This design was run with a modified .lib file in place of the original IHP SG13G2 PDK's. Gate delays, capacitances and power were changed (see the excerpt below), so these are not the results of the original IHP SG13G2. The PDK's .lef, .gds and wire RC files are unchanged.

--- config.mk ---
export PLATFORM = ihp-sg13g2
export DESIGN_NAME = text_slot_sequencer_flat
export DESIGN_NICKNAME = d
export VERILOG_FILES = /design/src/rtl/text_slot_sequencer_pkg.sv /design/src/rtl/text_slot_sequencer_if.sv /design/src/rtl/text_slot_sequencer_msg_rom.sv /design/src/rtl/text_slot_sequencer.sv /design/src/flat_wrapper.sv
export SDC_FILE = /design/constraint.sdc
export NUM_CORES = 1
export LEC_CHECK = 0
export BUFFER_PORTS_ARGS = -buffer_cell sg13g2_buf_2
export CORE_AREA = 18 18 97 178
export CTS_CLUSTER_SIZE = 5
export DETAILED_ROUTE_END_ITERATION = 10
export DIE_AREA = 0 0 115 196
export GPL_TIMING_DRIVEN = 0
export LIB_FILES = /design/modified/sg13g2_stdcell_typ_1p20V_25C.lib
export PLACE_DENSITY = 0.87
export SYNTH_ARGS = -nofsm -noshare
export SYNTH_HDL_FRONTEND = slang
export SYNTH_SLANG_ARGS = --single-unit
--- constraint.sdc ---
create_clock -name clk -period 1 [get_ports clk]
set_input_delay 0.1 -clock clk [delete_from_list [all_inputs] [get_ports clk]]
set_output_delay 0.1 -clock clk [all_outputs]
set_load 0.005 [all_outputs]
--- src/rtl/text_slot_sequencer_pkg.sv ---
// Shared screen encoding, glyph IDs and per-screen layout for the text overlay.
package text_seq_pkg;

  typedef enum logic [1:0] {
    TITLE = 2'd0,
    MENU  = 2'd1,
    LEVEL = 2'd2,
    BLANK = 2'd3
  } screen_e;

  localparam logic [5:0] ID_BLANK = 6'd63;

  // "PLAY"
  localparam logic [5:0] ID_PLAY_P = 6'd0;
  // "LEVEL" letters occupy 4..8, digits 1..3 occupy 9..11
  localparam logic [5:0] ID_LVL_L  = 6'd4;
  localparam logic [5:0] ID_DIGIT1 = 6'd9;
  // "WHACK-A-MOLE"
  localparam logic [5:0] ID_W      = 6'd12;
  localparam logic [5:0] ID_H      = 6'd13;
  localparam logic [5:0] ID_A      = 6'd14;
  localparam logic [5:0] ID_C      = 6'd15;
  localparam logic [5:0] ID_K      = 6'd16;
  localparam logic [5:0] ID_A2     = 6'd17;
  localparam logic [5:0] ID_DASH   = 6'd18;
  localparam logic [5:0] ID_M      = 6'd19;
  localparam logic [5:0] ID_O      = 6'd20;
  localparam logic [5:0] ID_L      = 6'd21;
  localparam logic [5:0] ID_E      = 6'd22;

  localparam logic [9:0] X0_TITLE  = 10'd32;
  localparam logic [9:0] X0_MENU   = 10'd224;
  localparam logic [9:0] X0_LEVEL  = 10'd152;
  localparam logic [3:0] LEN_TITLE = 4'd12;
  localparam logic [3:0] LEN_MENU  = 4'd4;
  localparam logic [3:0] LEN_LEVEL = 4'd7;

  localparam logic [3:0] DIGIT_COL = 4'd6;

  function automatic logic [9:0] screen_x0(screen_e s);
    unique case (s)
      TITLE:   return X0_TITLE;
      MENU:    return X0_MENU;
      LEVEL:   return X0_LEVEL;
      default: return 10'd0;
    endcase
  endfunction

  // Index of the final slot; BLANK never starts a run so its value is unused.
  function automatic logic [3:0] screen_last(screen_e s);
    unique case (s)
      TITLE:   return LEN_TITLE - 4'd1;
      MENU:    return LEN_MENU - 4'd1;
      LEVEL:   return LEN_LEVEL - 4'd1;
      default: return 4'd0;
    endcase
  endfunction

endpackage

--- src/rtl/text_slot_sequencer_if.sv ---
// Timing-generator side (master) to sequencer (slave) bundle.
interface text_slot_sequencer_if;
  logic       pix_en;
  logic       frame_start;
  logic [9:0] x;
  logic [8:0] y;
  logic [1:0] screen_sel;
  logic [1:0] level;
  logic [9:0] x_d;
  logic [8:0] y_d;
  logic [5:0] id;
  logic [9:0] xstart;
  logic [8:0] ystart;
  logic [6:0] lwidth;
  logic [6:0] lheight;
  logic       slot_valid;
  logic       blink_on;

  modport master (
    output pix_en, frame_start, x, y, screen_sel, level,
    input  x_d, y_d, id, xstart, ystart, lwidth, lheight, slot_valid, blink_on
  );

  modport slave (
    input  pix_en, frame_start, x, y, screen_sel, level,
    output x_d, y_d, id, xstart, ystart, lwidth, lheight, slot_valid, blink_on
  );
endinterface

--- src/rtl/text_slot_sequencer_msg_rom.sv ---
// Message table: maps (screen, slot column, level) to a glyph ID; blank marks empty slots.
module msg_rom
  import text_seq_pkg::*;
(
  input  screen_e    screen,
  input  logic [3:0] col,
  input  logic [1:0] level,
  output logic [5:0] id,
  output logic       blank
);

  // Per-screen lookup; anything past the message end is blank.
  always_comb begin
    id    = ID_BLANK;
    blank = 1'b1;
    unique case (screen)
      TITLE: begin
        blank = 1'b0;
        case (col)
          4'd0:    id = ID_W;
          4'd1:    id = ID_H;
          4'd2:    id = ID_A;
          4'd3:    id = ID_C;
          4'd4:    id = ID_K;
          4'd5:    id = ID_DASH;
          4'd6:    id = ID_A2;
          4'd7:    id = ID_DASH;
          4'd8:    id = ID_M;
          4'd9:    id = ID_O;
          4'd10:   id = ID_L;
          4'd11:   id = ID_E;
          default: blank = 1'b1;
        endcase
      end
      MENU: begin
        if (col < LEN_MENU) begin
          id    = ID_PLAY_P + {2'b00, col};
          blank = 1'b0;
        end
      end
      LEVEL: begin
        if (col < 4'd5) begin
          id    = ID_LVL_L + {2'b00, col};
          blank = 1'b0;
        end else if (col == DIGIT_COL) begin
          // level is stored as 1..3 so digit IDs are 9..11
          id    = ID_DIGIT1 + {4'd0, level} - 6'd1;
          blank = 1'b0;
        end
      end
      default: ;
    endcase
    if (blank) id = ID_BLANK;
  end

endmodule

--- src/rtl/text_slot_sequencer.sv ---
// Per-pixel character-slot sequencer: walks the active message's slots along the text row
// and presents glyph ID / origin / size one pix_en strobe after the pixel coordinates.
module text_slot_sequencer
  import text_seq_pkg::*;
#(
  parameter int unsigned CHAR_W = 40,
  parameter int unsigned CHAR_H = 60,
  parameter int unsigned PITCH  = 48,
  parameter int unsigned ROW_Y  = 200
) (
  input logic                   clk,
  input logic                   rst_n,
  text_slot_sequencer_if.slave  bus
);

  typedef enum logic {StIdle, StRun} walk_e;

  localparam logic [5:0] PITCH_M1 = 6'(PITCH - 1);
  localparam logic [9:0] PITCH_X  = 10'(PITCH);

  screen_e    screen_q;
  logic [1:0] level_q;
  logic [5:0] frame_cnt_q;

  walk_e      state_q, state_d;
  logic [5:0] px_q, px_d;
  logic [3:0] col_q, col_d;
  logic [9:0] acc_q, acc_d;

  logic       row_hit;
  logic [9:0] x0_cur;
  logic [3:0] last_col;
  logic [5:0] rom_id;
  logic       rom_blank;
  logic       blink_gate;

  assign row_hit  = (32'(bus.y) >= ROW_Y) && (32'(bus.y) < ROW_Y + CHAR_H);
  assign x0_cur   = screen_x0(screen_q);
  assign last_col = screen_last(screen_q);

  // ROM looks up the slot the walker is about to occupy so outputs align with x_d.
  msg_rom u_msg_rom (
    .screen (screen_q),
    .col    (col_d),
    .level  (level_q),
    .id     (rom_id),
    .blank  (rom_blank)
  );

  assign blink_gate = !((screen_q == LEVEL) && (col_d == DIGIT_COL) && !frame_cnt_q[5]);

  assign bus.blink_on = frame_cnt_q[5];
  assign bus.lwidth   = 7'(CHAR_W);
  assign bus.lheight  = 7'(CHAR_H);

  // Frame-level registers: screen/level latch only at frame start so a frame never tears.
  always_ff @(posedge clk or negedge rst_n) begin
    if (!rst_n) begin
      screen_q    <= TITLE;
      level_q     <= 2'd1;
      frame_cnt_q <= 6'd0;
    end else if (bus.pix_en && bus.frame_start) begin
      screen_q    <= screen_e'(bus.screen_sel);
      level_q     <= (bus.level == 2'd0) ? 2'd1 : bus.level;
      frame_cnt_q <= frame_cnt_q + 6'd1;
    end
  end

  // Slot walker next state: start on x0 match inside the row, step slots by pitch.
  always_comb begin
    state_d = state_q;
    px_d    = px_q;
    col_d   = col_q;
    acc_d   = acc_q;
    unique case (state_q)
      StIdle: begin
        if ((screen_q != BLANK) && row_hit && (bus.x == x0_cur)) begin
          state_d = StRun;
          px_d    = 6'd0;
          col_d   = 4'd0;
          acc_d   = x0_cur;
        end
      end
      StRun: begin
        if ((bus.x >= 10'd640) || ((col_q == last_col) && (px_q == PITCH_M1))) begin
          state_d = StIdle;
        end else if (px_q == PITCH_M1) begin
          px_d  = 6'd0;
          col_d = col_q + 4'd1;
          acc_d = acc_q + PITCH_X;
        end else begin
          px_d = px_q + 6'd1;
        end
      end
      default: state_d = StIdle;
    endcase
  end

  // Walker state and all pixel-aligned outputs advance together on pix_en.
  always_ff @(posedge clk or negedge rst_n) begin
    if (!rst_n) begin
      state_q        <= StIdle;
      px_q           <= 6'd0;
      col_q          <= 4'd0;
      acc_q          <= 10'd0;
      bus.x_d        <= 10'd0;
      bus.y_d        <= 9'd0;
      bus.id         <= 6'd0;
      bus.xstart     <= 10'd0;
      bus.ystart     <= 9'd0;
      bus.slot_valid <= 1'b0;
    end else if (bus.pix_en) begin
      state_q        <= state_d;
      px_q           <= px_d;
      col_q          <= col_d;
      acc_q          <= acc_d;
      bus.x_d        <= bus.x;
      bus.y_d        <= bus.y;
      bus.id         <= rom_id;
      bus.xstart     <= acc_d;
      bus.ystart     <= 9'(ROW_Y);
      bus.slot_valid <= (state_d == StRun) && !rom_blank && blink_gate;
    end
  end

endmodule

--- src/flat_wrapper.sv ---
// flat-port wrapper written by rule: the top's interface ports become plain ports
module text_slot_sequencer_flat import text_seq_pkg::*;
#(
  parameter int unsigned CHAR_W = 40,
  parameter int unsigned CHAR_H = 60,
  parameter int unsigned PITCH  = 48,
  parameter int unsigned ROW_Y  = 200
)
  (clk, rst_n, bus_pix_en, bus_frame_start, bus_x, bus_y, bus_screen_sel, bus_level, bus_x_d, bus_y_d, bus_id, bus_xstart, bus_ystart, bus_lwidth, bus_lheight, bus_slot_valid, bus_blink_on);
  text_slot_sequencer_if bus_i ();
  input logic clk;
  input logic rst_n;
  input wire logic [$bits(bus_i.pix_en)-1:0] bus_pix_en;
  input wire logic [$bits(bus_i.frame_start)-1:0] bus_frame_start;
  input wire logic [$bits(bus_i.x)-1:0] bus_x;
  input wire logic [$bits(bus_i.y)-1:0] bus_y;
  input wire logic [$bits(bus_i.screen_sel)-1:0] bus_screen_sel;
  input wire logic [$bits(bus_i.level)-1:0] bus_level;
  output wire logic [$bits(bus_i.x_d)-1:0] bus_x_d;
  output wire logic [$bits(bus_i.y_d)-1:0] bus_y_d;
  output wire logic [$bits(bus_i.id)-1:0] bus_id;
  output wire logic [$bits(bus_i.xstart)-1:0] bus_xstart;
  output wire logic [$bits(bus_i.ystart)-1:0] bus_ystart;
  output wire logic [$bits(bus_i.lwidth)-1:0] bus_lwidth;
  output wire logic [$bits(bus_i.lheight)-1:0] bus_lheight;
  output wire logic [$bits(bus_i.slot_valid)-1:0] bus_slot_valid;
  output wire logic [$bits(bus_i.blink_on)-1:0] bus_blink_on;
  assign bus_i.pix_en = bus_pix_en;
  assign bus_i.frame_start = bus_frame_start;
  assign bus_i.x = bus_x;
  assign bus_i.y = bus_y;
  assign bus_i.screen_sel = bus_screen_sel;
  assign bus_i.level = bus_level;
  assign bus_x_d = bus_i.x_d;
  assign bus_y_d = bus_i.y_d;
  assign bus_id = bus_i.id;
  assign bus_xstart = bus_i.xstart;
  assign bus_ystart = bus_i.ystart;
  assign bus_lwidth = bus_i.lwidth;
  assign bus_lheight = bus_i.lheight;
  assign bus_slot_valid = bus_i.slot_valid;
  assign bus_blink_on = bus_i.blink_on;
  text_slot_sequencer #(.CHAR_W(CHAR_W), .CHAR_H(CHAR_H), .PITCH(PITCH), .ROW_Y(ROW_Y)) u_core (.clk(clk), .rst_n(rst_n), .bus(bus_i));
endmodule
--- ihp-sg13g2_excerpts/config.mk ---
# Some lines of ihp-sg13g2/config.mk
# A value set with ?= is a default, which the design's own settings replace.
export DONT_USE_CELLS += \
sg13g2_lgcp_1 \
sg13g2_sighold \
sg13g2_slgcp_1 \
sg13g2_dfrbp_2
export IO_PLACER_V ?= Metal2
export IO_PLACER_H ?= Metal3
export CORE_MARGIN ?= 17.5
export PLACE_DENSITY ?= 0.65
export MIN_ROUTING_LAYER    ?= Metal2
export MAX_ROUTING_LAYER    ?= Metal5
--- ihp-sg13g2_excerpts/tech.lef ---
# Some lines of ihp-sg13g2/lef/sg13g2_tech.lef
LAYER Metal2
  TYPE ROUTING ;
  DIRECTION VERTICAL ;
  PITCH 0.48 ;
  WIDTH 0.20 ;
END Metal2
LAYER Metal3
  TYPE ROUTING ;
  DIRECTION HORIZONTAL ;
  PITCH 0.42 ;
  WIDTH 0.20 ;
END Metal3
LAYER Metal4
  TYPE ROUTING ;
  DIRECTION VERTICAL ;
  PITCH 0.48 ;
  WIDTH 0.20 ;
END Metal4
LAYER Metal5
  TYPE ROUTING ;
  DIRECTION HORIZONTAL ;
  PITCH 0.42 ;
  WIDTH 0.20 ;
END Metal5
# Some lines of ihp-sg13g2/lef/sg13g2_stdcell.lef
SITE CoreSite
  CLASS CORE ;
  SIZE 0.48 BY 3.78 ;
END CoreSite
--- ihp-sg13g2_excerpts/setRC.tcl ---
# Some lines of ihp-sg13g2/setRC.tcl
# Resistance in kohm and capacitance in pF, per um of wire. Final timing uses extracted values instead.
set_layer_rc -layer Metal2 -resistance 2.53519E-03 -capacitance 1.69121E-04
set_layer_rc -layer Metal3 -resistance 1.54329E-03 -capacitance 1.82832E-04
set_layer_rc -layer Metal4 -resistance 6.31424E-04 -capacitance 1.66454E-04
set_layer_rc -layer Metal5 -resistance 6.84051E-04 -capacitance 8.57431E-05
set_wire_rc -signal -resistance 2.07259E-03 -capacitance 1.73072E-04
set_wire_rc -clock -resistance 2.48603E-03 -capacitance 1.44812E-04
--- ihp-sg13g2_excerpts/modified/cells.lib ---
/* modified .lib (not the original values) */
/* Excerpt of the modified library that the flow read. It holds, for a selection of cell families,
   the type with the most instances after synthesis (run 1). It also covers part of the worst setup
   path after synthesis (run 1). Some of that path's arcs have their delay table, with only the
   index points near the path's slews and loads. Further tables are examples, with their first few
   index points only. Other cells, attributes and tables are omitted. */
/* /design/modified/sg13g2_stdcell_typ_1p20V_25C.lib (modified) */
library (sg13g2_stdcell_typ_1p20V_25C) {
  delay_model : table_lookup;
  capacitive_load_unit (1,pf);
  leakage_power_unit : "1pW";
  time_unit : "1ns";
  voltage_unit : "1V";
  nom_voltage : 1.2;
  power_lut_template (POWER_7x7ds1) {
    variable_1 : input_transition_time;
    variable_2 : total_output_net_capacitance;
  }
  lu_table_template (TIMING_DELAY_7x7ds1) {
    variable_1 : input_net_transition;
    variable_2 : total_output_net_capacitance;
  }
  power_lut_template (passive_POWER_7x1ds1) {
    variable_1 : input_transition_time;
  }
  cell (sg13g2_a21oi_1) {
    area : 9.072;
    cell_leakage_power : 80.1339;
    pin (Y) {
      direction : "output";
      function : "!((A1*A2)+B1)";
      timing () {
        related_pin : "A1";
        timing_sense : negative_unate;
        timing_type : combinational;
        cell_rise (TIMING_DELAY_7x7ds1) {
          index_1 ("0.0186, 0.0966");
          index_2 ("0.001, 0.0234, 0.039");
          values ( \
            "0.0314298, 0.119731, 0.180053", \
            "0.048674, 0.141479, 0.202085" \
          );
        }
      }
    }
    pin (A1) {
      direction : "input";
      capacitance : 0.00244128;
    }
    pin (A2) {
      direction : "input";
      capacitance : 0.00247009;
    }
    pin (B1) {
      direction : "input";
      capacitance : 0.00233141;
    }
  }
  cell (sg13g2_and2_1) {
    area : 9.072;
    cell_leakage_power : 78.4377;
    pin (X) {
      direction : "output";
      function : "(A*B)";
    }
    pin (A) {
      direction : "input";
      capacitance : 0.00216118;
    }
    pin (B) {
      direction : "input";
      capacitance : 0.0021557;
    }
  }
  cell (sg13g2_and4_1) {
    area : 14.5152;
    pin (X) {
      direction : "output";
      function : "(A*B*C*D)";
      timing () {
        related_pin : "C";
        timing_sense : positive_unate;
        timing_type : combinational;
        cell_fall (TIMING_DELAY_7x7ds1) {
          index_1 ("0.0186, 0.0966");
          index_2 ("0.001, 0.0234");
          values ( \
            "0.0686078, 0.123703", \
            "0.105018, 0.160837" \
          );
        }
      }
    }
    pin (A) {
      direction : "input";
      capacitance : 0.0020143;
    }
    pin (B) {
      direction : "input";
      capacitance : 0.00212142;
    }
    pin (C) {
      direction : "input";
      capacitance : 0.00211751;
    }
    pin (D) {
      direction : "input";
      capacitance : 0.00212428;
    }
  }
  cell (sg13g2_buf_1) {
    area : 7.2576;
    cell_leakage_power : 77.2219;
    pin (X) {
      direction : "output";
      function : "A";
    }
    pin (A) {
      direction : "input";
      capacitance : 0.00160701;
    }
  }
  cell (sg13g2_buf_8) {
    area : 23.5872;
    pin (X) {
      direction : "output";
      function : "A";
      timing () {
        related_pin : "A";
        timing_sense : positive_unate;
        timing_type : combinational;
        cell_rise (TIMING_DELAY_7x7ds1) {
          index_1 ("0.0186, 0.0966, 0.174, 0.3294");
          index_2 ("0.001, 0.1872");
          values ( \
            "0.0469311, 0.108117", \
            "0.0786899, 0.140864", \
            "0.0993518, 0.163175", \
            "0.129229, 0.196801" \
          );
        }
      }
    }
    pin (A) {
      direction : "input";
      capacitance : 0.0060817;
    }
  }
  cell (sg13g2_dfrbpq_1) {
    area : 48.9888;
    cell_leakage_power : 387.992;
    pin (Q) {
      direction : "output";
      function : "IQ";
      timing () {
        related_pin : "CLK";
        timing_sense : non_unate;
        timing_type : rising_edge;
        cell_rise (TIMING_DELAY_7x7ds1) {
          index_1 ("0.0186, 0.0966");
          index_2 ("0.001, 0.0234");
          values ( \
            "0.10004, 0.141796", \
            "0.124085, 0.166209" \
          );
        }
      }
    }
    pin (CLK) {
      direction : "input";
      capacitance : 0.00207726;
      internal_power () {
        rise_power (passive_POWER_7x1ds1) {
          index_1 ("0.0186, 0.0966");
          values ( \
            "0.012041, 0.0116199" \
          );
        }
      }
    }
    pin (D) {
      direction : "input";
      capacitance : 0.00106471;
    }
    pin (RESET_B) {
      direction : "input";
      capacitance : 0.00381499;
    }
    ff (IQ,IQN) {
      clear : "RESET_B'";
      clocked_on : "CLK";
      next_state : "D";
    }
  }
  cell (sg13g2_inv_1) {
    area : 5.4432;
    cell_leakage_power : 61.1131;
    pin (Y) {
      direction : "output";
      function : "!(A)";
      timing () {
        related_pin : "A";
        timing_sense : negative_unate;
        timing_type : combinational;
        cell_rise (TIMING_DELAY_7x7ds1) {
          index_1 ("0.0186, 0.0966, 0.174");
          index_2 ("0.001, 0.0234, 0.039");
          values ( \
            "0.0115162, 0.0475423, 0.0717567", \
            "0.0223067, 0.0713322, 0.0965115", \
            "0.0276972, 0.0901768, 0.118293" \
          );
        }
      }
    }
    pin (A) {
      direction : "input";
      capacitance : 0.00243733;
    }
  }
  cell (sg13g2_mux2_1) {
    area : 18.144;
    cell_leakage_power : 184.754;
    pin (X) {
      direction : "output";
      function : "(!S*A0)+(S*A1)";
      timing () {
        related_pin : "A0";
        timing_sense : positive_unate;
        timing_type : combinational;
        cell_rise (TIMING_DELAY_7x7ds1) {
          index_1 ("0.0186, 0.0966, 0.174");
          index_2 ("0.001, 0.0234");
          values ( \
            "0.0466575, 0.0883638", \
            "0.0676308, 0.109534", \
            "0.081903, 0.124333" \
          );
        }
      }
      internal_power () {
        related_pin : "S";
        rise_power (POWER_7x7ds1) {
          index_1 ("0.0186, 0.0966");
          index_2 ("0.001, 0.0234");
          values ( \
            "0.0115275, 0.0120109", \
            "0.0114115, 0.0118703" \
          );
        }
      }
    }
    pin (A0) {
      direction : "input";
      capacitance : 0.00272494;
    }
    pin (A1) {
      direction : "input";
      capacitance : 0.00282692;
    }
    pin (S) {
      direction : "input";
      capacitance : 0.0049493;
    }
  }
  cell (sg13g2_nand2_1) {
    area : 7.2576;
    cell_leakage_power : 54.4346;
    pin (Y) {
      direction : "output";
      function : "!(A*B)";
    }
    pin (A) {
      direction : "input";
      capacitance : 0.00236646;
    }
    pin (B) {
      direction : "input";
      capacitance : 0.00244206;
    }
  }
  cell (sg13g2_nand3_1) {
    area : 9.072;
    pin (Y) {
      direction : "output";
      function : "!(A*B*C)";
      timing () {
        related_pin : "C";
        timing_sense : negative_unate;
        timing_type : combinational;
        cell_fall (TIMING_DELAY_7x7ds1) {
          index_1 ("0.0186, 0.0966");
          index_2 ("0.001, 0.0234, 0.039");
          values ( \
            "0.0462924, 0.155936, 0.231209", \
            "0.0671432, 0.181248, 0.256925" \
          );
        }
      }
    }
    pin (A) {
      direction : "input";
      capacitance : 0.00236141;
    }
    pin (B) {
      direction : "input";
      capacitance : 0.00246778;
    }
    pin (C) {
      direction : "input";
      capacitance : 0.00244292;
    }
  }
  cell (sg13g2_nor2_1) {
    area : 7.2576;
    cell_leakage_power : 79.6066;
    pin (Y) {
      direction : "output";
      function : "!(A+B)";
    }
    pin (A) {
      direction : "input";
      capacitance : 0.00249336;
    }
    pin (B) {
      direction : "input";
      capacitance : 0.00239363;
    }
  }
  cell (sg13g2_nor4_2) {
    area : 21.7728;
    pin (Y) {
      direction : "output";
      function : "!(A+B+C+D)";
      timing () {
        related_pin : "D";
        timing_sense : negative_unate;
        timing_type : combinational;
        cell_rise (TIMING_DELAY_7x7ds1) {
          index_1 ("0.0186, 0.0966");
          index_2 ("0.001, 0.0468, 0.078");
          values ( \
            "0.0591526, 0.322918, 0.498394", \
            "0.0822103, 0.347254, 0.523408" \
          );
        }
      }
    }
    pin (A) {
      direction : "input";
      capacitance : 0.00472228;
    }
    pin (B) {
      direction : "input";
      capacitance : 0.00468807;
    }
    pin (C) {
      direction : "input";
      capacitance : 0.00465109;
    }
    pin (D) {
      direction : "input";
      capacitance : 0.00453786;
    }
  }
  cell (sg13g2_o21ai_1) {
    area : 9.072;
    cell_leakage_power : 130.439;
    pin (Y) {
      direction : "output";
      function : "!((A1+A2)*B1)";
      timing () {
        related_pin : "A1";
        timing_sense : negative_unate;
        timing_type : combinational;
        cell_rise (TIMING_DELAY_7x7ds1) {
          index_1 ("0.0186, 0.0966");
          index_2 ("0.001, 0.0234");
          values ( \
            "0.0501311, 0.16772", \
            "0.0715112, 0.192024" \
          );
        }
      }
      internal_power () {
        related_pin : "B1";
        rise_power (POWER_7x7ds1) {
          index_1 ("0.0186, 0.0966");
          index_2 ("0.001, 0.0234");
          values ( \
            "0.00248564, 0.00323941", \
            "0.00226054, 0.00289299" \
          );
        }
      }
    }
    pin (A1) {
      direction : "input";
      capacitance : 0.0032704;
    }
    pin (A2) {
      direction : "input";
      capacitance : 0.00324038;
    }
    pin (B1) {
      direction : "input";
      capacitance : 0.00311334;
    }
  }
  cell (sg13g2_or2_1) {
    area : 9.072;
    cell_leakage_power : 104.554;
    pin (X) {
      direction : "output";
      function : "(A+B)";
      timing () {
        related_pin : "A";
        timing_sense : positive_unate;
        timing_type : combinational;
        cell_rise (TIMING_DELAY_7x7ds1) {
          index_1 ("0.0186, 0.0966, 0.174");
          index_2 ("0.001, 0.0234");
          values ( \
            "0.0366384, 0.0795216", \
            "0.0607948, 0.104018", \
            "0.0763731, 0.120162" \
          );
        }
      }
    }
    pin (A) {
      direction : "input";
      capacitance : 0.00204906;
    }
    pin (B) {
      direction : "input";
      capacitance : 0.00190661;
    }
  }
  cell (sg13g2_tiehi) {
    area : 7.2576;
    cell_leakage_power : 37.1623;
    pin (L_HI) {
      direction : "output";
      function : "1";
    }
  }
  cell (sg13g2_xnor2_1) {
    area : 14.5152;
    cell_leakage_power : 157.761;
    pin (Y) {
      direction : "output";
      function : "!(A^B)";
      timing () {
        related_pin : "A";
        timing_sense : non_unate;
        timing_type : combinational;
        cell_rise (TIMING_DELAY_7x7ds1) {
          index_1 ("0.0186, 0.0966, 0.174");
          index_2 ("0.001, 0.0234, 0.039");
          values ( \
            "0.0516763, 0.177094, 0.26253", \
            "0.0778409, 0.207654, 0.293435", \
            "0.0940948, 0.234049, 0.320571" \
          );
        }
      }
    }
    pin (A) {
      direction : "input";
      capacitance : 0.00522826;
    }
    pin (B) {
      direction : "input";
      capacitance : 0.00473213;
    }
  }
}
(results with the modified .lib)
== After elaboration in Yosys (flattened, before gate mapping) ==
Index checks and enable logic that the tools add are counted.

* Output and inout bits: 60
* Word-level logic and storage cells: 94
* Register bits: 58
* Input port bits: 27

* Bitwise gates (word level): 1
* Reduce and logical (&&, ||, !) cells: 20
* Equality and inequality tests: 20
* Magnitude comparators: 5
* Add/sub/neg operators: 7
* Muxes and demuxes: 29

{| class="wikitable"
|+ Operators with widths
! cell !! number
|-
| $pmux W6 S11 || 1
|-
| $mux W6 || 7
|-
| $mux W10 || 3
|-
| $pmux W8 S3 || 1
|-
| $pmux W10 S2 || 1
|-
| $pmux W6 S3 || 1
|-
| $eq A4 B3 Y1 const B || 4
|-
| $eq A4 B4 Y1 const B || 4
|-
| $add A6 B1 Y6 const B || 2
|-
| $mux W4 || 3
|-
| $pmux W4 S3 || 1
|-
| $pmux W6 S2 || 1
|-
| $reduce_or A12 Y1 || 1
|-
| $add A10 B6 Y10 const B || 1
|-
| $eq A10 B8 Y1 || 1
|-
| $ge A10 B10 Y1 const B || 1
|-
| $ge A9 B8 Y1 const B || 1
|-
| $logic_and A1 B1 Y1 || 9
|-
| $lt A9 B9 Y1 const B || 1
|-
| $eq A4 B2 Y1 const B || 2
|-
| $lt A4 B3 Y1 const B || 2
|-
| $pmux W4 S2 || 1
|-
| $eq A6 B6 Y1 const B || 1
|-
| $mux W1 || 6
|-
| other kinds (21) || 26
|}

== Depth between registers and ports, before layout ==
Gate-level depths: netlist (run 1).

* Depth after elaboration: 14
* Mapped depth: 12

== Cells and area by module ==
Synthesis (run 1) repeated with hierarchy kept, for this count alone.

* Cell total of the unflattened synthesis: 340
* Area total of the unflattened synthesis: 5,802.3 µm²

{| class="wikitable"
|+ By module, submodules not included
! module !! cells an instance !! times used !! area each (µm²)
|-
| text_slot_sequencer || 291 || 1 || 5,207.2
|-
| msg_rom || 49 || 1 || 595.0
|}

== Least setup slack after synthesis (run 1) ==
Ideal clock, no wire load.

* Kind: reg2reg
* Start: register u_core.px_q[1]
* End: register u_core.bus.id[4] (netlist name)
* Stages on the path, launching flop included: 11
* Setup time: 0.076 ns
* Clock period less this slack: 1.072 ns
* Arrival: 0.996 ns
* Setup slack: -0.072 ns
* Cells stage by stage: dfrbpq_1 > nand3_1 > nor4_2 > nand3_1 > nor4_2 > buf_8 > nand3_1 > and4_1 > and2_1 > o21ai_1 > o21ai_1

* Longest elaborated chain between the ends: 10

{| class="wikitable"
|+ RTL lines
! item !! RTL line !! text
|-
| from (decl) || text_slot_sequencer.sv:26 || <nowiki>logic [5:0] px_q, px_d;</nowiki>
|-
| from (signal assigned) || text_slot_sequencer.sv:114 || <nowiki>px_q <= px_d;</nowiki>
|-
| $eq A6 B6 Y1 (*) || text_slot_sequencer.sv:85, text_slot_sequencer.sv:87 ||
|-
| $logic_and A1 B1 Y1 || text_slot_sequencer.sv:85 || <nowiki>if ((bus.x >= 10'd640) || ((col_q == last_col) && (px_q == PITCH_M1))) begin</nowiki>
|-
| $logic_or A1 B1 Y1 || text_slot_sequencer.sv:85 ||
|-
| $mux W4 (*) || text_slot_sequencer.sv:85 ||
|-
| $pmux W4 S2 (*) || text_slot_sequencer.sv:75 || <nowiki>unique case (state_q)</nowiki>
|-
| $eq A4 B3 Y1, or another cell as far along || text_slot_sequencer_msg_rom.sv:19 || <nowiki>case (col)</nowiki>
|-
| $reduce_or A2 Y1 (no source line), or another cell as far along || n/a ||
|-
| $pmux W6 S11, or another cell as far along || text_slot_sequencer_msg_rom.sv:19 ||
|-
| $pmux W6 S3 / $pmux W1 S3 (equally long branches) || text_slot_sequencer_msg_rom.sv:16 || <nowiki>unique case (screen)</nowiki>
|-
| $mux W6 (*) || text_slot_sequencer_msg_rom.sv:53 || <nowiki>if (blank) id = ID_BLANK;</nowiki>
|}

Every way passes the cells marked *; elsewhere a longest branch is shown, timed or not.
A chain may end at the register's enable or synchronous reset.

== Final worst setup path (run 1) ==
* Start: register u_core.px_q[1]
* End: register u_core.bus.id[4] (netlist name)

* Longest elaborated chain between the ends: 10

{| class="wikitable"
|+ RTL lines
! item !! RTL line
|-
| $eq A6 B6 Y1 (*) || text_slot_sequencer.sv:85, text_slot_sequencer.sv:87
|-
| $logic_and A1 B1 Y1 || text_slot_sequencer.sv:85
|-
| $logic_or A1 B1 Y1 || text_slot_sequencer.sv:85
|-
| $mux W4 (*) || text_slot_sequencer.sv:85
|-
| $pmux W4 S2 (*) || text_slot_sequencer.sv:75
|-
| $eq A4 B3 Y1, or another cell as far along || text_slot_sequencer_msg_rom.sv:19
|-
| $reduce_or A2 Y1 (no source line), or another cell as far along || n/a
|-
| $pmux W6 S11, or another cell as far along || text_slot_sequencer_msg_rom.sv:19
|-
| $pmux W6 S3 / $pmux W1 S3 (equally long branches) || text_slot_sequencer_msg_rom.sv:16
|-
| $mux W6 (*) || text_slot_sequencer_msg_rom.sv:53
|}

Marks and branches as above.

== Cells and area after synthesis (run 1), for the excerpt's cell types ==
{| class="wikitable"
|+ Cells by type
! library cell !! number !! area (µm²)
|-
| dfrbpq_1 || 55 || 2,694.4
|-
| o21ai_1 || 35 || 317.5
|-
| buf_1 || 30 || 217.7
|-
| nor2_1 || 28 || 203.2
|-
| mux2_1 || 25 || 453.6
|-
| inv_1 || 22 || 119.8
|-
| nand2_1 || 21 || 152.4
|-
| nand3_1 || 19 || 172.4
|-
| xnor2_1 || 8 || 116.1
|-
| a21oi_1 || 8 || 72.6
|-
| and2_1 || 8 || 72.6
|-
| buf_8 || 7 || 165.1
|-
| or2_1 || 5 || 45.4
|-
| nor4_2 || 4 || 87.1
|-
| and4_1 || 3 || 43.5
|-
| tiehi || 1 || 7.3
|-
| types not in the excerpt (20) || 84 || 981.4
|-
| all cells || 363 || 5,922.1
|}

== Slew, load and delay along the worst setup path after synthesis (run 1) ==
Ideal clock, no wire load.

* Kind: reg2reg
* Clock arrival at the launching flip-flop: 0.0000 ns

{| class="wikitable"
|+ Arc by arc
! library cell !! pins !! transitions !! input slew (ns) !! fanout !! load (pF) !! cell delay (ns) !! arrival at the output (ns)
|-
| dfrbpq_1 || CLK->Q || rise->rise || 0.0000 || 3 || 0.0103 || 0.1116 || 0.1116
|-
| nand3_1 || C->Y || rise->fall || 0.0338 || 3 || 0.0090 || 0.0897 || 0.2012
|-
| nor4_2 || D->Y || fall->rise || 0.0794 || 2 || 0.0058 || 0.1046 || 0.3058
|-
| nand3_1 || B->Y || rise->fall || 0.1099 || 4 || 0.0104 || 0.1165 || 0.4224
|-
| nor4_2 || D->Y || fall->rise || 0.0941 || 2 || 0.0084 || 0.1240 || 0.5464
|-
| buf_8 || A->X || rise->rise || 0.1309 || 10 || 0.0263 || 0.0964 || 0.6428
|-
| nand3_1 || C->Y || rise->fall || 0.0266 || 3 || 0.0075 || 0.0803 || 0.7231
|-
| and4_1 || C->X || fall->fall || 0.0694 || 3 || 0.0069 || 0.1070 || 0.8301
|-
| and2_1 || A->X || fall->fall || 0.0336 || 2 || 0.0062 || 0.0714 || 0.9015
|-
| o21ai_1 || A1->Y || fall->rise || 0.0290 || 1 || 0.0032 || 0.0646 || 0.9661
|-
| o21ai_1 || B1->Y || rise->fall || 0.0525 || 1 || 0.0011 || 0.0299 || 0.9960
|}

* Arrival: 0.9960 ns
* Data required time: 0.9240 ns
* Setup slack: -0.0720 ns

(results with the modified .lib)
==> results of run 1 <==
state kept, by name, indices dropped and copies added, names as in the netlist:
register	count
u_core.bus.x_d	10
u_core.bus.y_d	9
u_core.bus.xstart	7
u_core.bus.id	6
u_core.frame_cnt_q	6
u_core.px_q	6
u_core.col_q	4
u_core.level_q	2
u_core.screen_q	2
u_core.bus.slot_valid	1
u_core.bus.ystart	1
u_core.state_q	1
cells in the mapped netlist, types with 2 or more instances:
cell,number,area share
a21o_1,5,0.011
a21oi_1,8,0.012
a221oi_1,6,0.015
a22oi_1,4,0.0073
and2_1,8,0.012
and3_1,3,0.0064
and4_1,3,0.0074
buf_1,30,0.037
buf_2,3,0.0046
buf_4,6,0.015
buf_8,7,0.028
dfrbpq_1,55,0.45
inv_1,22,0.020
mux2_1,25,0.077
nand2_1,21,0.026
nand2b_1,4,0.0061
nand3_1,19,0.029
nand3b_1,8,0.017
nand4_1,5,0.0092
nor2_1,28,0.034
nor2b_1,4,0.0061
nor3_1,11,0.017
nor4_1,9,0.017
nor4_2,4,0.015
o21ai_1,35,0.054
or2_1,5,0.0077
or3_1,4,0.0086
or3_2,2,0.0049
xnor2_1,8,0.020
xor2_1,5,0.012
kinds of logic (layout without fill, tap and decap cells):
kind of cell / count (synthesis) / count (layout)
buffers and inverters: 68 / 226
flip-flops: 55 / 55
AND/OR/NAND/NOR: 141 / 141
XOR/XNOR: 13 / 13
multiplexers: 25 / 25
AO/OA/AOI/OAI: 59 / 59
other: 2 / 23
critical path: stages (launching register included):
cell	delay [ns]
dfrbpq_2	0.12
nand3_1	0.10
nor4_2	0.11
nand3_1	0.11
buf_2	0.09
nor4_2	0.18
buf_8	0.11
buf_2	0.06
nand3_1	0.08
buf_1	0.08
o21ai_1	0.06
o21ai_1	0.08
o21ai_1	0.08
o21ai_1	0.03
final cells by class:
cell class                      instances  area, µm²
Fill cell                             607       4480
Clock inverter                          1       5.44
Tie cell                               23        167
Buffer                                 41        472
Clock buffer                            9        212
Multi-Input combinational cell        238       2720
Inverter                               22        120
Sequential cell                        55       2700
Timing Repair Buffer                  153       1620
power by group:
part	switching [mW]	total [mW]	internal (mW)
logic	0.385	1.04	0.653
clock network	0.446	1.47	1.03
registers	0.113	3.73	3.62
total	0.944	6.24	5.29
worst min path at each step:
stage,from,endpoint,slack (ns)
after floorplan,rst_n,u_core.bus.id[0]$_DFFE_PN0P_,0.16
final,bus_screen_sel[0],u_core.screen_q[0]$_DFFE_PN0P_,0.09
after global routing,bus_y[0],u_core.bus.y_d[0]$_DFFE_PN0P_,0.08
after CTS,bus_screen_sel[0],u_core.screen_q[0]$_DFFE_PN0P_,0.08
after detailed placement,u_core.bus.id[0]$_DFFE_PN0P_,u_core.bus.id[0]$_DFFE_PN0P_,0.17
after global placement,u_core.bus.id[0]$_DFFE_PN0P_,u_core.bus.id[0]$_DFFE_PN0P_,0.17
stage by stage:
step                      power [mW]  instance area, µm²  hold slack (ns)
after floorplan                 4.22                6080            0.162
after global placement          4.50                6650            0.168
after detailed placement        4.56                6860            0.172
after CTS                       6.18                7730           0.0816
after global routing            6.42                8020           0.0775
final                           6.24                8020           0.0885
what timing repair did:
action	in CTS	in global routing
gates resized for setup	53	27
setup buffers	42	23
setup endpoints to repair	25	25
pin swaps	31	26
gates cloned	0	0
layer usage:
layer,vias up,routed length (µm),global-route usage
Metal5,-,9,0
Metal4,2,1630,0.00540
Metal3,256,5870,0.127
Metal2,1509,7450,0.223
Metal1,1615,-,-
==> results.md, run 1 <==
Outcome:
- The flow ran to the end, but the final reports show violations.
- The checks that failed: setup timing.

Layout:
- Once layout is complete, the cells apart from fillers number 542.
- 0 antenna diodes ended up in the layout.
- The net count of the finished layout is 570.
- In the final layout, the share of cells above drive strength 1 is 0.269.
- The commonest non-fill, non-tap cell in the layout is buf_1.
- The library cells used most frequently in the layout, excluding fill and tap cells, are buf_1 (95), buf_2 (74), dfrbpq_1 (52).
- Measured on the finished design, the core utilization comes to 0.641.
- The area added between synthesis and finish is 35.4%.

Floorplan:
- The floorplan step defined a die boundary enclosing 22500 µm².
- During I/O placement, the number of pins put on the boundary was 87.
- The die is between 150 and 200 µm tall.
- The total number of tap cells is 0.
- Row generation in the floorplan step produced 42 rows.
- The core region is 12500 µm².
- The die outline width is approximately 120 µm.
- The initial core utilization is 0.474.

Critical path:
- The worst endpoint data arrival time is between 1 and 1.5 ns.
- The worst setup path is of the reg2reg kind.
- The critical path starts at u_core.px_q[1]$_DFFE_PN0P_.
- The worst reg-to-reg setup slack is -0.38 ns.
- In this run the critical register-to-register path is captured at u_core.bus.id[4]$_DFFE_PN0P_.
- The worst setup path is captured at a register.
- The critical path data required time is 1.05 ns.
- In this run the critical register-to-register path is launched from u_core.px_q[1]$_DFFE_PN0P_.
- In this run the worst path has a maximum fanout of 3.
- The most critical setup path has its endpoint at u_core.bus.id[4]$_DFFE_PN0P_.
- The category of the worst setup path launch point is a register.
- The count of cells along the worst register-to-register path is 13.

Synthesis:
- After synthesis, the share of cell area in mux cells is 0.0766.
- The warning count from the yosys run is 1.
- The post-synthesis simple-gate area fraction is 0.229.
- The flip-flop and latch count after synthesis is 55.
- The area fraction in compound gates after synthesis is 0.101.
- The main combinational cell family by area after synthesis is simple AND/OR/NAND/NOR gates.
- The netlist area before placement is between 5000 and 6000 µm².
- After synthesis, the netlist uses 36 different library cells.
- The share of the synthesized netlist area taken by xor and xnor gates is 0.0319.
- The most used flip-flop cell after synthesis is dfrbpq_1.
- After synthesis, the mean cell area works out to approximately 16 µm².
- The register area share after synthesis is 0.455.
- The number of instances in the synthesized netlist is about 360.

Place:
- The HPWL after detailed placement is 9.96 mm.
- The post-placement setup slack is -0.549 ns.
- The last weighted congestion value of the routability-driven placer is ~0.51.
- Buffers placed on the I/O ports in this run total 63.
- The number of cells after detailed placement is 475.

Detailed routing:
- Once detail routing completed, the nets flagged for antenna violations numbered 0.
- Using the TritonRoute via totals, the vias-per-cell ratio works out to 6.24.
- The routed layout has around 3.4k vias.
- The average wire length per cell after detail routing is roughly 28 µm.
- The initial detailed-routing violation count is about 300.
- The routed design has 15.0 mm of wire.
- The pre-antenna-repair detailed-routing pass consisted of 5 iterations.
- For this run, design rule violations remaining after detail routing come to 0.

Timing:
- Headroom to the max-slew limit came out at 0.902.
- The setup TNS after final layout is -4.97 ns.
- The total of endpoints with negative setup slack in the final report is 25.
- The routed design could run at a clock period as short as 1.38 ns.
- At the pin with the least slew margin, the transition time is 0.245 ns.
- For the final database, setup skew stands at 0.00898 ns.
- The max-fanout violation count is 0.
- Across all setup checks in the final design, the least slack found is -0.379 ns.
- The share of the clock period used by the worst path after layout is 1.38.
- Setup repair after global routing could not meet its margin everywhere.
- Based on the critical path, the design can be clocked at up to 725 MHz.
- The count of final max-slew check failures was 0.
- The count of final hold-check violations is 0.

Power and ir drop:
- The worst vdd rail ir drop is 0.00863 V.
- The total leakage power is 235 nW.
- The power density normalized to cell area is 778 nW/µm².

Hold path:
- The kind of path behind the tightest hold check is in2reg.
- Along the worst hold path, the cell count comes to 3.

Clock network:
- The clock net in this run drives a total of 55 sinks.
- The maximum buffer depth of the clock tree is 2.
- Buffers inserted during clock tree synthesis total 9.
- The H-tree was split into 3 levels.
- The clock transition time at the flip-flop clock pins of the worst setup and hold paths is 0.03 ns.
- For the worst-skew pair, the clock arrives at the later sink with an insertion delay of 0.14 ns.
- Clock tree synthesis selected as its root buffer the cell buf_8.
- Buffers inserted to repair hold after CTS numbered 0.
- TritonCTS built the clock tree.

Global routing:
- After global routing the overflow that remains totals 0.
- The first-pass GRT wire length is 21.7 mm.
- The number of antenna violations at the first check in global routing came to 0.
- The maximum number of pins on one net before global-route repair is 9.
- The aggregate global-route resource usage is 0.0870.
- The number of global-route vias before repair was 3171.

Run:
- The count of max-cap constraint violations is 0.
No activity file was read; power rests on OpenSTA's default activity.
==> run 2, diff against run 1 <==
--- a/config.mk
+++ b/config.mk
@@ -11,6 +11,7 @@
 export DETAILED_ROUTE_END_ITERATION = 10
 export DIE_AREA = 0 0 115 196
 export GPL_TIMING_DRIVEN = 0
+export HOLD_SLACK_MARGIN = 0.1
 export LIB_FILES = /design/modified/sg13g2_stdcell_typ_1p20V_25C.lib
 export PLACE_DENSITY = 0.87
 export SYNTH_ARGS = -nofsm -noshare
(results with the modified .lib)
==> results.md, run 2 (synthesis results as in run 1) <==
Detailed routing:
- The average wire length per cell after detail routing is 27.5 µm (was 27.6 µm).
- The mean number of vias per cell is 6.15 (was 6.24).
- The initial detailed-routing violation count was 266 (was 304).
- The post-route DRC violation count came to 0 (unchanged).
- The final antenna-violating net count is 0 (unchanged).
- The final wirelength is 15.3 mm (was 15.0 mm).
- The number of detailed-routing iterations run before antenna repair is 5 (unchanged).
- The detailed-route via count came to 3420 (was 3382).

Timing:
- The max-fanout violation count came to 0 (unchanged).
- The worst setup skew after layout is 0.00646 ns (was 0.00898 ns).
- The worst path setup slack after routing is -0.388 ns (was -0.379 ns).
- The total of endpoints with negative setup slack in the final report is 25 (unchanged).
- The count of final max-slew check failures came to 0 (unchanged).
- The count of final hold-check violations was 0 (unchanged).
- The smallest hold slack is 0.113 ns (was 0.0885 ns).
- The tightest slew margin relative to the limit is 0.901 (was 0.902).
- The minimum period implied by the final worst setup slack was 1.39 ns (was 1.38 ns).
- Unrepaired setup endpoints after global routing: true (unchanged).
- The maximum frequency from static timing analysis is 721 MHz (was 725 MHz).
- The share of the clock period used by the worst path after layout was 1.39 (was 1.38).
- The worst-margin pin slew came to 0.249 ns (was 0.245 ns).

Global routing:
- The first-pass GRT wire length is 22.2 mm (was 21.7 mm).
- The aggregate global-route resource usage came to 0.0889 (was 0.0870).
- The number of antenna violations at the first check in global routing is 0 (unchanged).
- The maximum number of pins on one net before global-route repair was 9 (unchanged).
- The total grt overflow is 0 (unchanged).
- The number of global-route vias before repair was 3220 (was 3171).

Floorplan:
- The initial core utilization came to 0.474 (unchanged).
- The area of the core region was 12500 µm² (unchanged).
- The total number of placement rows came to 42 (unchanged).
- The total number of tap cells is 0 (unchanged).
- The die area was 22500 µm² (unchanged).
- The die outline width is 115 µm (unchanged).
- The number of top-level pins came to 87 (unchanged).
- The height of the die is 196 µm (unchanged).

Layout:
- The fraction of layout instances using a drive strength above 1 is 0.263 (was 0.269).
- The area added between synthesis and finish is 39.2% (was 35.4%).
- The multi-input gate area in the final layout came to 2720 µm² (unchanged).
- The net count of the finished layout came to 584 (was 570).
- The count of inserted antenna diode cells is 0 (unchanged).
- The register area was 2700 µm² (unchanged).
- The final non-filler cell area is 8240 µm² (was 8020 µm²).
- Commonest non-fill, non-tap cells in the layout: buf_1 (95), buf_2 (74), dfrbpq_1 (52) (unchanged).
- The final cell count without fillers came to 556 (was 542).
- The number of inserted filler cells in the final layout is 594 (was 607).
- Biggest regs: u_core.bus.x_d: 10 flops, u_core.bus.y_d: 9 flops, u_core.bus.xstart: 7 flops (unchanged).
- The flip-flop count of the largest register after layout is 10 (unchanged).
- The largest register by flop count is u_core.bus.x_d (unchanged).
- The commonest non-fill, non-tap cell in the layout is buf_1 (unchanged).

Critical path:
- Cells along the critical path: nand3_1 -> nor4_2 -> nand3_1 -> buf_2 -> nor4_2 -> buf_8 -> buf_2 -> nand3_1 -> buf_1 -> o21ai_1 -> o21ai_1 -> o21ai_1 -> o21ai_1 (unchanged).
- The capture point of the worst path is u_core.bus.id[4]$_DFFE_PN0P_ (unchanged).
- The worst reg-to-reg setup slack came to -0.39 ns (was -0.38 ns).
- The cell with the largest stage delay on the worst path is nor4_2 (unchanged).
- The capture instance of the worst register-to-register path was u_core.bus.id[4]$_DFFE_PN0P_ (unchanged).
- The category of the most critical setup path is reg2reg (unchanged).
- The endpoint class of the critical path is a register (unchanged).
- The count of cells along the worst register-to-register path came to 13 (unchanged).
- The worst endpoint data arrival time came to 1.44 ns (was 1.43 ns).
- The worst reg2reg path startpoint was u_core.px_q[1]$_DFFE_PN0P_ (unchanged).
- The most common cell type on the critical path is o21ai_1 (unchanged).
- The longest individual stage delay on the worst path is 0.18 ns (about the same).
- The category of the worst setup path launch point is a register (unchanged).
- The critical path data required time is 1.05 ns (about the same).
- The largest fanout on the critical path is 3 (unchanged).
- The launch point of the critical path is u_core.px_q[1]$_DFFE_PN0P_ (unchanged).

Power and ir drop:
- The worst vdd rail ir drop is 0.00837 V (was 0.00863 V).
- The total power draw is 6.28 mW (was 6.24 mW).
- The power density normalized to cell area is 761 nW/µm² (was 778 nW/µm²).
- The total leakage power came to 229 nW (was 235 nW).

Clock network:
- The clock transition time at the flip-flop clock pins of the worst setup and hold paths is 0.03 ns (about the same).
- The clock sink count is 55 (unchanged).
- The worst-skew pair later-pin latency came to 0.13 ns (was 0.14 ns).
- The number of H-tree branching levels is 3 (unchanged).
- The root buffer cell is buf_8 (unchanged).
- The CTS buffer count is 9 (unchanged).
- The CTS tree is built (unchanged).
- The maximum buffer depth of the clock tree is 2 (unchanged).

Hold path:
- The cell depth of the worst hold path is 2 (was 3).
- The kind of path behind the tightest hold check is in2reg (unchanged).
- The worst min-delay path startpoint is bus_y[8] (was bus_screen_sel[0]).

Run:
- The count of max-cap constraint violations came to 0 (unchanged).

Outcome:
- Violated checks: setup timing (unchanged).
- Status: finished, violations left (unchanged).

Place:
- The last weighted congestion value of the routability-driven placer is 0.514 (unchanged).
- The post-placement setup slack is -0.549 ns (unchanged).
- The number of cells after detailed placement is 475 (unchanged).
- The number of input and output port buffers inserted is 63 (unchanged).
- The HPWL after detailed placement was 9.96 mm (unchanged).
- The cell area reported after detailed placement is 6860 µm² (unchanged).
-- run 2: critical path, delay by kind of cell (launching register included) --
kind,cells,cell delay [ns]
AOI/OAI and AO/OA,4,0.25
and+or+nand+nor,5,0.58
buffers and inverters,4,0.34
DFF,1,0.12
-- run 2: cell type report --
cell class	instances	share of cell area
Clock buffer	9	0.0257
Multi-Input combinational cell	238	0.330
Sequential cell	55	0.327
Inverter	22	0.0145
Buffer	41	0.0572
Tie cell	23	0.0202
Timing Repair Buffer	167	0.224
Clock inverter	1	0.000660
-- run 2: timing repair --
action | CTS | global route
resized for setup | 53 | 27
endpoints found under the hold margin | 12 | 2
setup buffers | 42 | 23
pin swaps | 31 | 26
hold buffers | 12 | 2
endpoints found under the setup margin | 25 | 25
-- run 2: worst min path at each step --
stage                                         end  slack (ns)
finish              u_core.bus.y_d[8]$_DFFE_PN0P_        0.11
global route        u_core.bus.y_d[8]$_DFFE_PN0P_        0.10
CTS                 u_core.bus.x_d[0]$_DFFE_PN0P_        0.10
detailed placement   u_core.bus.id[0]$_DFFE_PN0P_        0.17
global placement     u_core.bus.id[0]$_DFFE_PN0P_        0.17
floorplan            u_core.bus.id[0]$_DFFE_PN0P_        0.16
-- run 2: power breakdown --
group	switching, mW	internal (mW)
combinational	0.388	0.698
clock	0.435	1.03
sequential	0.113	3.62
-- run 2: stage by stage --
stage          utilization  setup TNS (ns)
6_report             0.660           -4.96
5_1_grt              0.660           -6.96
4_1_cts              0.635           -3.33
3_5_place_dp         0.549          -10.54
3_3_place_gp         0.532           -4.64
2_1_floorplan            -          -0.460
-- run 2: per-layer routing --
metal	global-route usage	routed length, µm	vias to the layer above
Metal4	0.00540	1720	8
Metal1	-	-	1643
Metal3	0.128	5890	263
Metal5	0	47	-
Metal2	0.231	7600	1506
==> run 3, diff against run 2 <==
--- a/config.mk
+++ b/config.mk
@@ -6,14 +6,15 @@
 export NUM_CORES = 1
 export LEC_CHECK = 0
 export BUFFER_PORTS_ARGS = -buffer_cell sg13g2_buf_2
-export CORE_AREA = 18 18 97 178
+export CAP_MARGIN = 20
+export CORE_AREA = 18 18 91 165
 export CTS_CLUSTER_SIZE = 5
 export DETAILED_ROUTE_END_ITERATION = 10
-export DIE_AREA = 0 0 115 196
+export DIE_AREA = 0 0 109 183
 export GPL_TIMING_DRIVEN = 0
 export HOLD_SLACK_MARGIN = 0.1
 export LIB_FILES = /design/modified/sg13g2_stdcell_typ_1p20V_25C.lib
-export PLACE_DENSITY = 0.87
+export PLACE_DENSITY = 0.95
 export SYNTH_ARGS = -nofsm -noshare
 export SYNTH_HDL_FRONTEND = slang
 export SYNTH_SLANG_ARGS = --single-unit
==> constraint.sdc (replaced) <==
create_clock -name clk -period 1.76 [get_ports clk]
set_input_delay 0.176 -clock clk [delete_from_list [all_inputs] [get_ports clk]]
set_output_delay 0.176 -clock clk [all_outputs]
set_load 0.005 [all_outputs]
(results with the modified .lib)
==> results.md, run 3 (synthesis results as in run 1) <==
Timing:
- The worst setup skew after layout is 0.00291 ns (was 0.00646 ns).
- The count of final max-slew check failures is 0 (unchanged).
- The worst-margin pin slew is 0.267 ns (was 0.249 ns).
- The max-fanout violation count came to 0 (unchanged).
- The count of final hold-check violations is 0 (unchanged).
- The smallest hold slack came to 0.163 ns (was 0.113 ns).
- The maximum frequency from static timing analysis is 612 MHz (was 721 MHz).
- The setup TNS after final layout is 0 ns (was -4.96 ns).
- The total of endpoints with negative setup slack in the final report is 0 (was 25).
- The minimum period implied by the final worst setup slack is 1.63 ns (was 1.39 ns).
- Unrepaired setup endpoints after global routing: false (was true).
- The tightest slew margin relative to the limit is 0.893 (was 0.901).
- The share of the clock period used by the worst path after layout was 0.928 (was 1.39).

Power and ir drop:
- The combinational cell fraction of total power is 0.141 (was 0.173).
- The power density normalized to cell area is 483 nW/µm² (was 761 nW/µm²).
- The cell-internal power is 2.92 mW (was 5.34 mW).
- The total power draw was 3.43 mW (was 6.28 mW).
- The sequential group share of total power is 0.617 (was 0.594).
- The portion of total power attributed to the clock network came to 0.242 (was 0.233).
- The net switching power of the design was 0.503 mW (was 0.936 mW).
- The worst vdd rail ir drop is 0.00487 V (was 0.00837 V).
- The switching power share of the total is 0.147 (was 0.149).
- The total leakage power is 176 nW (was 229 nW).

Floorplan:
- The total number of tap cells is 0 (unchanged).
- The initial core utilization is 0.569 (was 0.474).
- The total number of placement rows is 38 (was 42).
- The die area is 19900 µm² (was 22500 µm²).
- The die outline width came to 109 µm (was 115 µm).
- The area of the core region was 10400 µm² (was 12500 µm²).
- The height of the die is 183 µm (was 196 µm).
- The number of top-level pins was 87 (unchanged).

Layout:
- The flip-flop count of the largest register after layout is 10 (unchanged).
- The commonest non-fill, non-tap cell in the layout is buf_2 (was buf_1).
- The area added between synthesis and finish is 19.7% (was 39.2%).
- Biggest regs: u_core.bus.x_d: 10 flops, u_core.bus.y_d: 9 flops, u_core.bus.xstart: 7 flops (unchanged).
- The fraction of layout instances using a drive strength above 1 is 0.201 (was 0.263).
- Commonest non-fill, non-tap cells in the layout: buf_2 (66), buf_1 (61), dfrbpq_1 (55) (was buf_1 (95), buf_2 (74), dfrbpq_1 (52)).
- The final non-filler cell area is 7090 µm² (was 8240 µm²).
- The number of inserted filler cells in the final layout is 481 (was 594).
- The count of inserted antenna diode cells is 0 (unchanged).
- The largest register by flop count is u_core.bus.x_d (unchanged).
- The net count of the finished layout came to 516 (was 584).
- The final standard cell utilization of the core is 0.681 (was 0.660).

Critical path:
- The count of cells along the worst register-to-register path is 15 (was 13).
- The count of buffering cells on the critical path with inverters included is 6 (was 4).
- The worst reg2reg path startpoint is u_core.col_q[1]$_DFFE_PN0P_ (was u_core.px_q[1]$_DFFE_PN0P_).
- The worst endpoint data arrival time came to 1.68 ns (was 1.44 ns).
- The critical path data required time is 1.81 ns (was 1.05 ns).
- The longest individual stage delay on the worst path came to 0.15 ns (was 0.18 ns).
- The most common cell type on the critical path is buf_1 (was o21ai_1).
- The category of the worst setup path launch point is a register (unchanged).
- The largest fanout on the critical path came to 8 (was 3).
- The worst reg-to-reg setup slack is 0.13 ns (was -0.39 ns).
- The category of the most critical setup path is reg2reg (unchanged).
- The cell with the largest stage delay on the worst path is nor4_1 (was nor4_2).
- The endpoint class of the critical path is a register (unchanged).
- The gate family responsible for the most delay along the worst path is buffers and inverters (was simple AND/OR/NAND/NOR gates).
- The capture instance of the worst register-to-register path is u_core.bus.id[5]$_DFFE_PN0P_ (was u_core.bus.id[4]$_DFFE_PN0P_).
- Cells along the critical path: buf_2 -> buf_1 -> nand2_1 -> nor4_1 -> or2_2 -> or3_2 -> buf_8 -> buf_1 -> buf_8 -> buf_1 -> nand2_1 -> a21o_1 -> and2_1 -> o21ai_1 -> o21ai_1 (was nand3_1 -> nor4_2 -> nand3_1 -> buf_2 -> nor4_2 -> buf_8 -> buf_2 -> nand3_1 -> buf_1 -> o21ai_1 -> o21ai_1 -> o21ai_1 -> o21ai_1).

Detailed routing:
- The initial detailed-routing violation count is 341 (was 266).
- The mean number of vias per cell came to 6.40 (was 6.15).
- The final wirelength was 13.6 mm (was 15.3 mm).
- The average wire length per cell after detail routing is 27.8 µm (was 27.5 µm).
- The detailed-route via count came to 3123 (was 3420).
- The number of detailed-routing iterations run before antenna repair is 4 (was 5).
- The post-route DRC violation count was 0 (unchanged).
- The final antenna-violating net count is 0 (unchanged).

Clock network:
- The number of hold buffers added after CTS is 0 (was 12).
- The clock transition time at the flip-flop clock pins of the worst setup and hold paths is 0.02 ns (was 0.03 ns).
- The CTS buffer count is 9 (unchanged).
- The CTS tree is built (unchanged).
- The root buffer cell is buf_8 (unchanged).
- The number of gates resized after CTS is 0 (was 53).
- The number of H-tree branching levels came to 3 (unchanged).
- The maximum buffer depth of the clock tree was 2 (unchanged).
- The clock sink count is 55 (unchanged).
- The worst-skew pair later-pin latency is 0.13 ns (about the same).

Place:
- The last weighted congestion value of the routability-driven placer came to 0.570 (was 0.514).
- The HPWL after detailed placement is 10.9 mm (was 9.96 mm).
- The number of input and output port buffers inserted is 63 (unchanged).
- The cell area reported after detailed placement is 6860 µm² (unchanged).

Hold path:
- The cell depth of the worst hold path was 3 (was 2).
- The kind of path behind the tightest hold check is in2reg (unchanged).
- The worst-case hold path end point is u_core.screen_q[0]$_DFFE_PN0P_ (was u_core.bus.y_d[8]$_DFFE_PN0P_).
- The worst min-delay path startpoint is bus_screen_sel[0] (was bus_y[8]).

Run:
- The count of max-cap constraint violations is 0 (unchanged).

Global routing:
- The first-pass GRT wire length is 20.9 mm (was 22.2 mm).
- The total grt overflow is 0 (unchanged).
- The number of antenna violations at the first check in global routing is 0 (unchanged).
- The number of global-route vias before repair is 2986 (was 3220).
- The maximum number of pins on one net before global-route repair is 9 (unchanged).
- The aggregate global-route resource usage is 0.0966 (was 0.0889).

Outcome:
- Status: finished, final reports clean (was finished, violations left).
run 3: cell type report:
class,count,area (µm²),area share
Multi-Input combinational cell,238,2600,0.366
Sequential cell,55,2690,0.380
Clock inverter,1,5.44,0.000768
Tie cell,23,167,0.0235
Clock buffer,9,212,0.0299
Inverter,22,120,0.0169
Buffer,46,497,0.0701
Timing Repair Buffer,94,797,0.112
run 3: repair_timing:
action | 4_1_cts | 5_1_grt
setup buffers | 0 | 2
setup endpoints to repair | 0 | 1
endpoints found under the hold margin | 0 | 0
run 3: worst min-delay path, cell delays in order:
cell and delay, ns:
buf_2 0.05, nand2_1 0.02, o21ai_1 0.02
run 3: worst max-delay path by stage:
| stage | depth (start not counted) | end | from |
|---|---|---|---|
| 2_1_floorplan | 9 | u_core.px_q[4]$_DFFE_PN0P_ | bus_y[4] |
| 3_3_place_gp | 10 | u_core.px_q[4]$_DFFE_PN0P_ | bus_y[4] |
| 3_5_place_dp | 15 | u_core.bus.id[4]$_DFFE_PN0P_ | u_core.col_q[1]$_DFFE_PN0P_ |
| 4_1_cts | 15 | u_core.bus.id[5]$_DFFE_PN0P_ | u_core.col_q[1]$_DFFE_PN0P_ |
| 5_1_grt | 15 | u_core.bus.id[5]$_DFFE_PN0P_ | u_core.col_q[1]$_DFFE_PN0P_ |
| 6_report | 15 | u_core.bus.id[5]$_DFFE_PN0P_ | u_core.col_q[1]$_DFFE_PN0P_ |
run 3: metal layers:
metal / vias up / wire length, µm / track usage
Metal5: - / 4 / 0
Metal4: 2 / 1390 / 0.0104
Metal3: 204 / 4910 / 0.113
Metal2: 1408 / 7280 / 0.289
Metal1: 1509 / - / -
run 3: metrics by stage:
stage / cells / setup WS, ns
finish: 488 / 0.126
global route: 488 / 0.0143
CTS: 486 / 0.157
detailed placement: 476 / 0.179
global placement: 447 / 0.420
floorplan: 384 / 0.631
run 3: power groups by stage:
stage / logic [mW] / clock network, mW / registers (mW)
2_1_floorplan: 0.284 / 0 / 2.11
3_3_place_gp: 0.440 / 0 / 2.12
3_5_place_dp: 0.475 / 0 / 2.13
4_1_cts: 0.480 / 0.838 / 2.11
5_1_grt: 0.525 / 0.878 / 2.12
6_report: 0.482 / 0.831 / 2.11
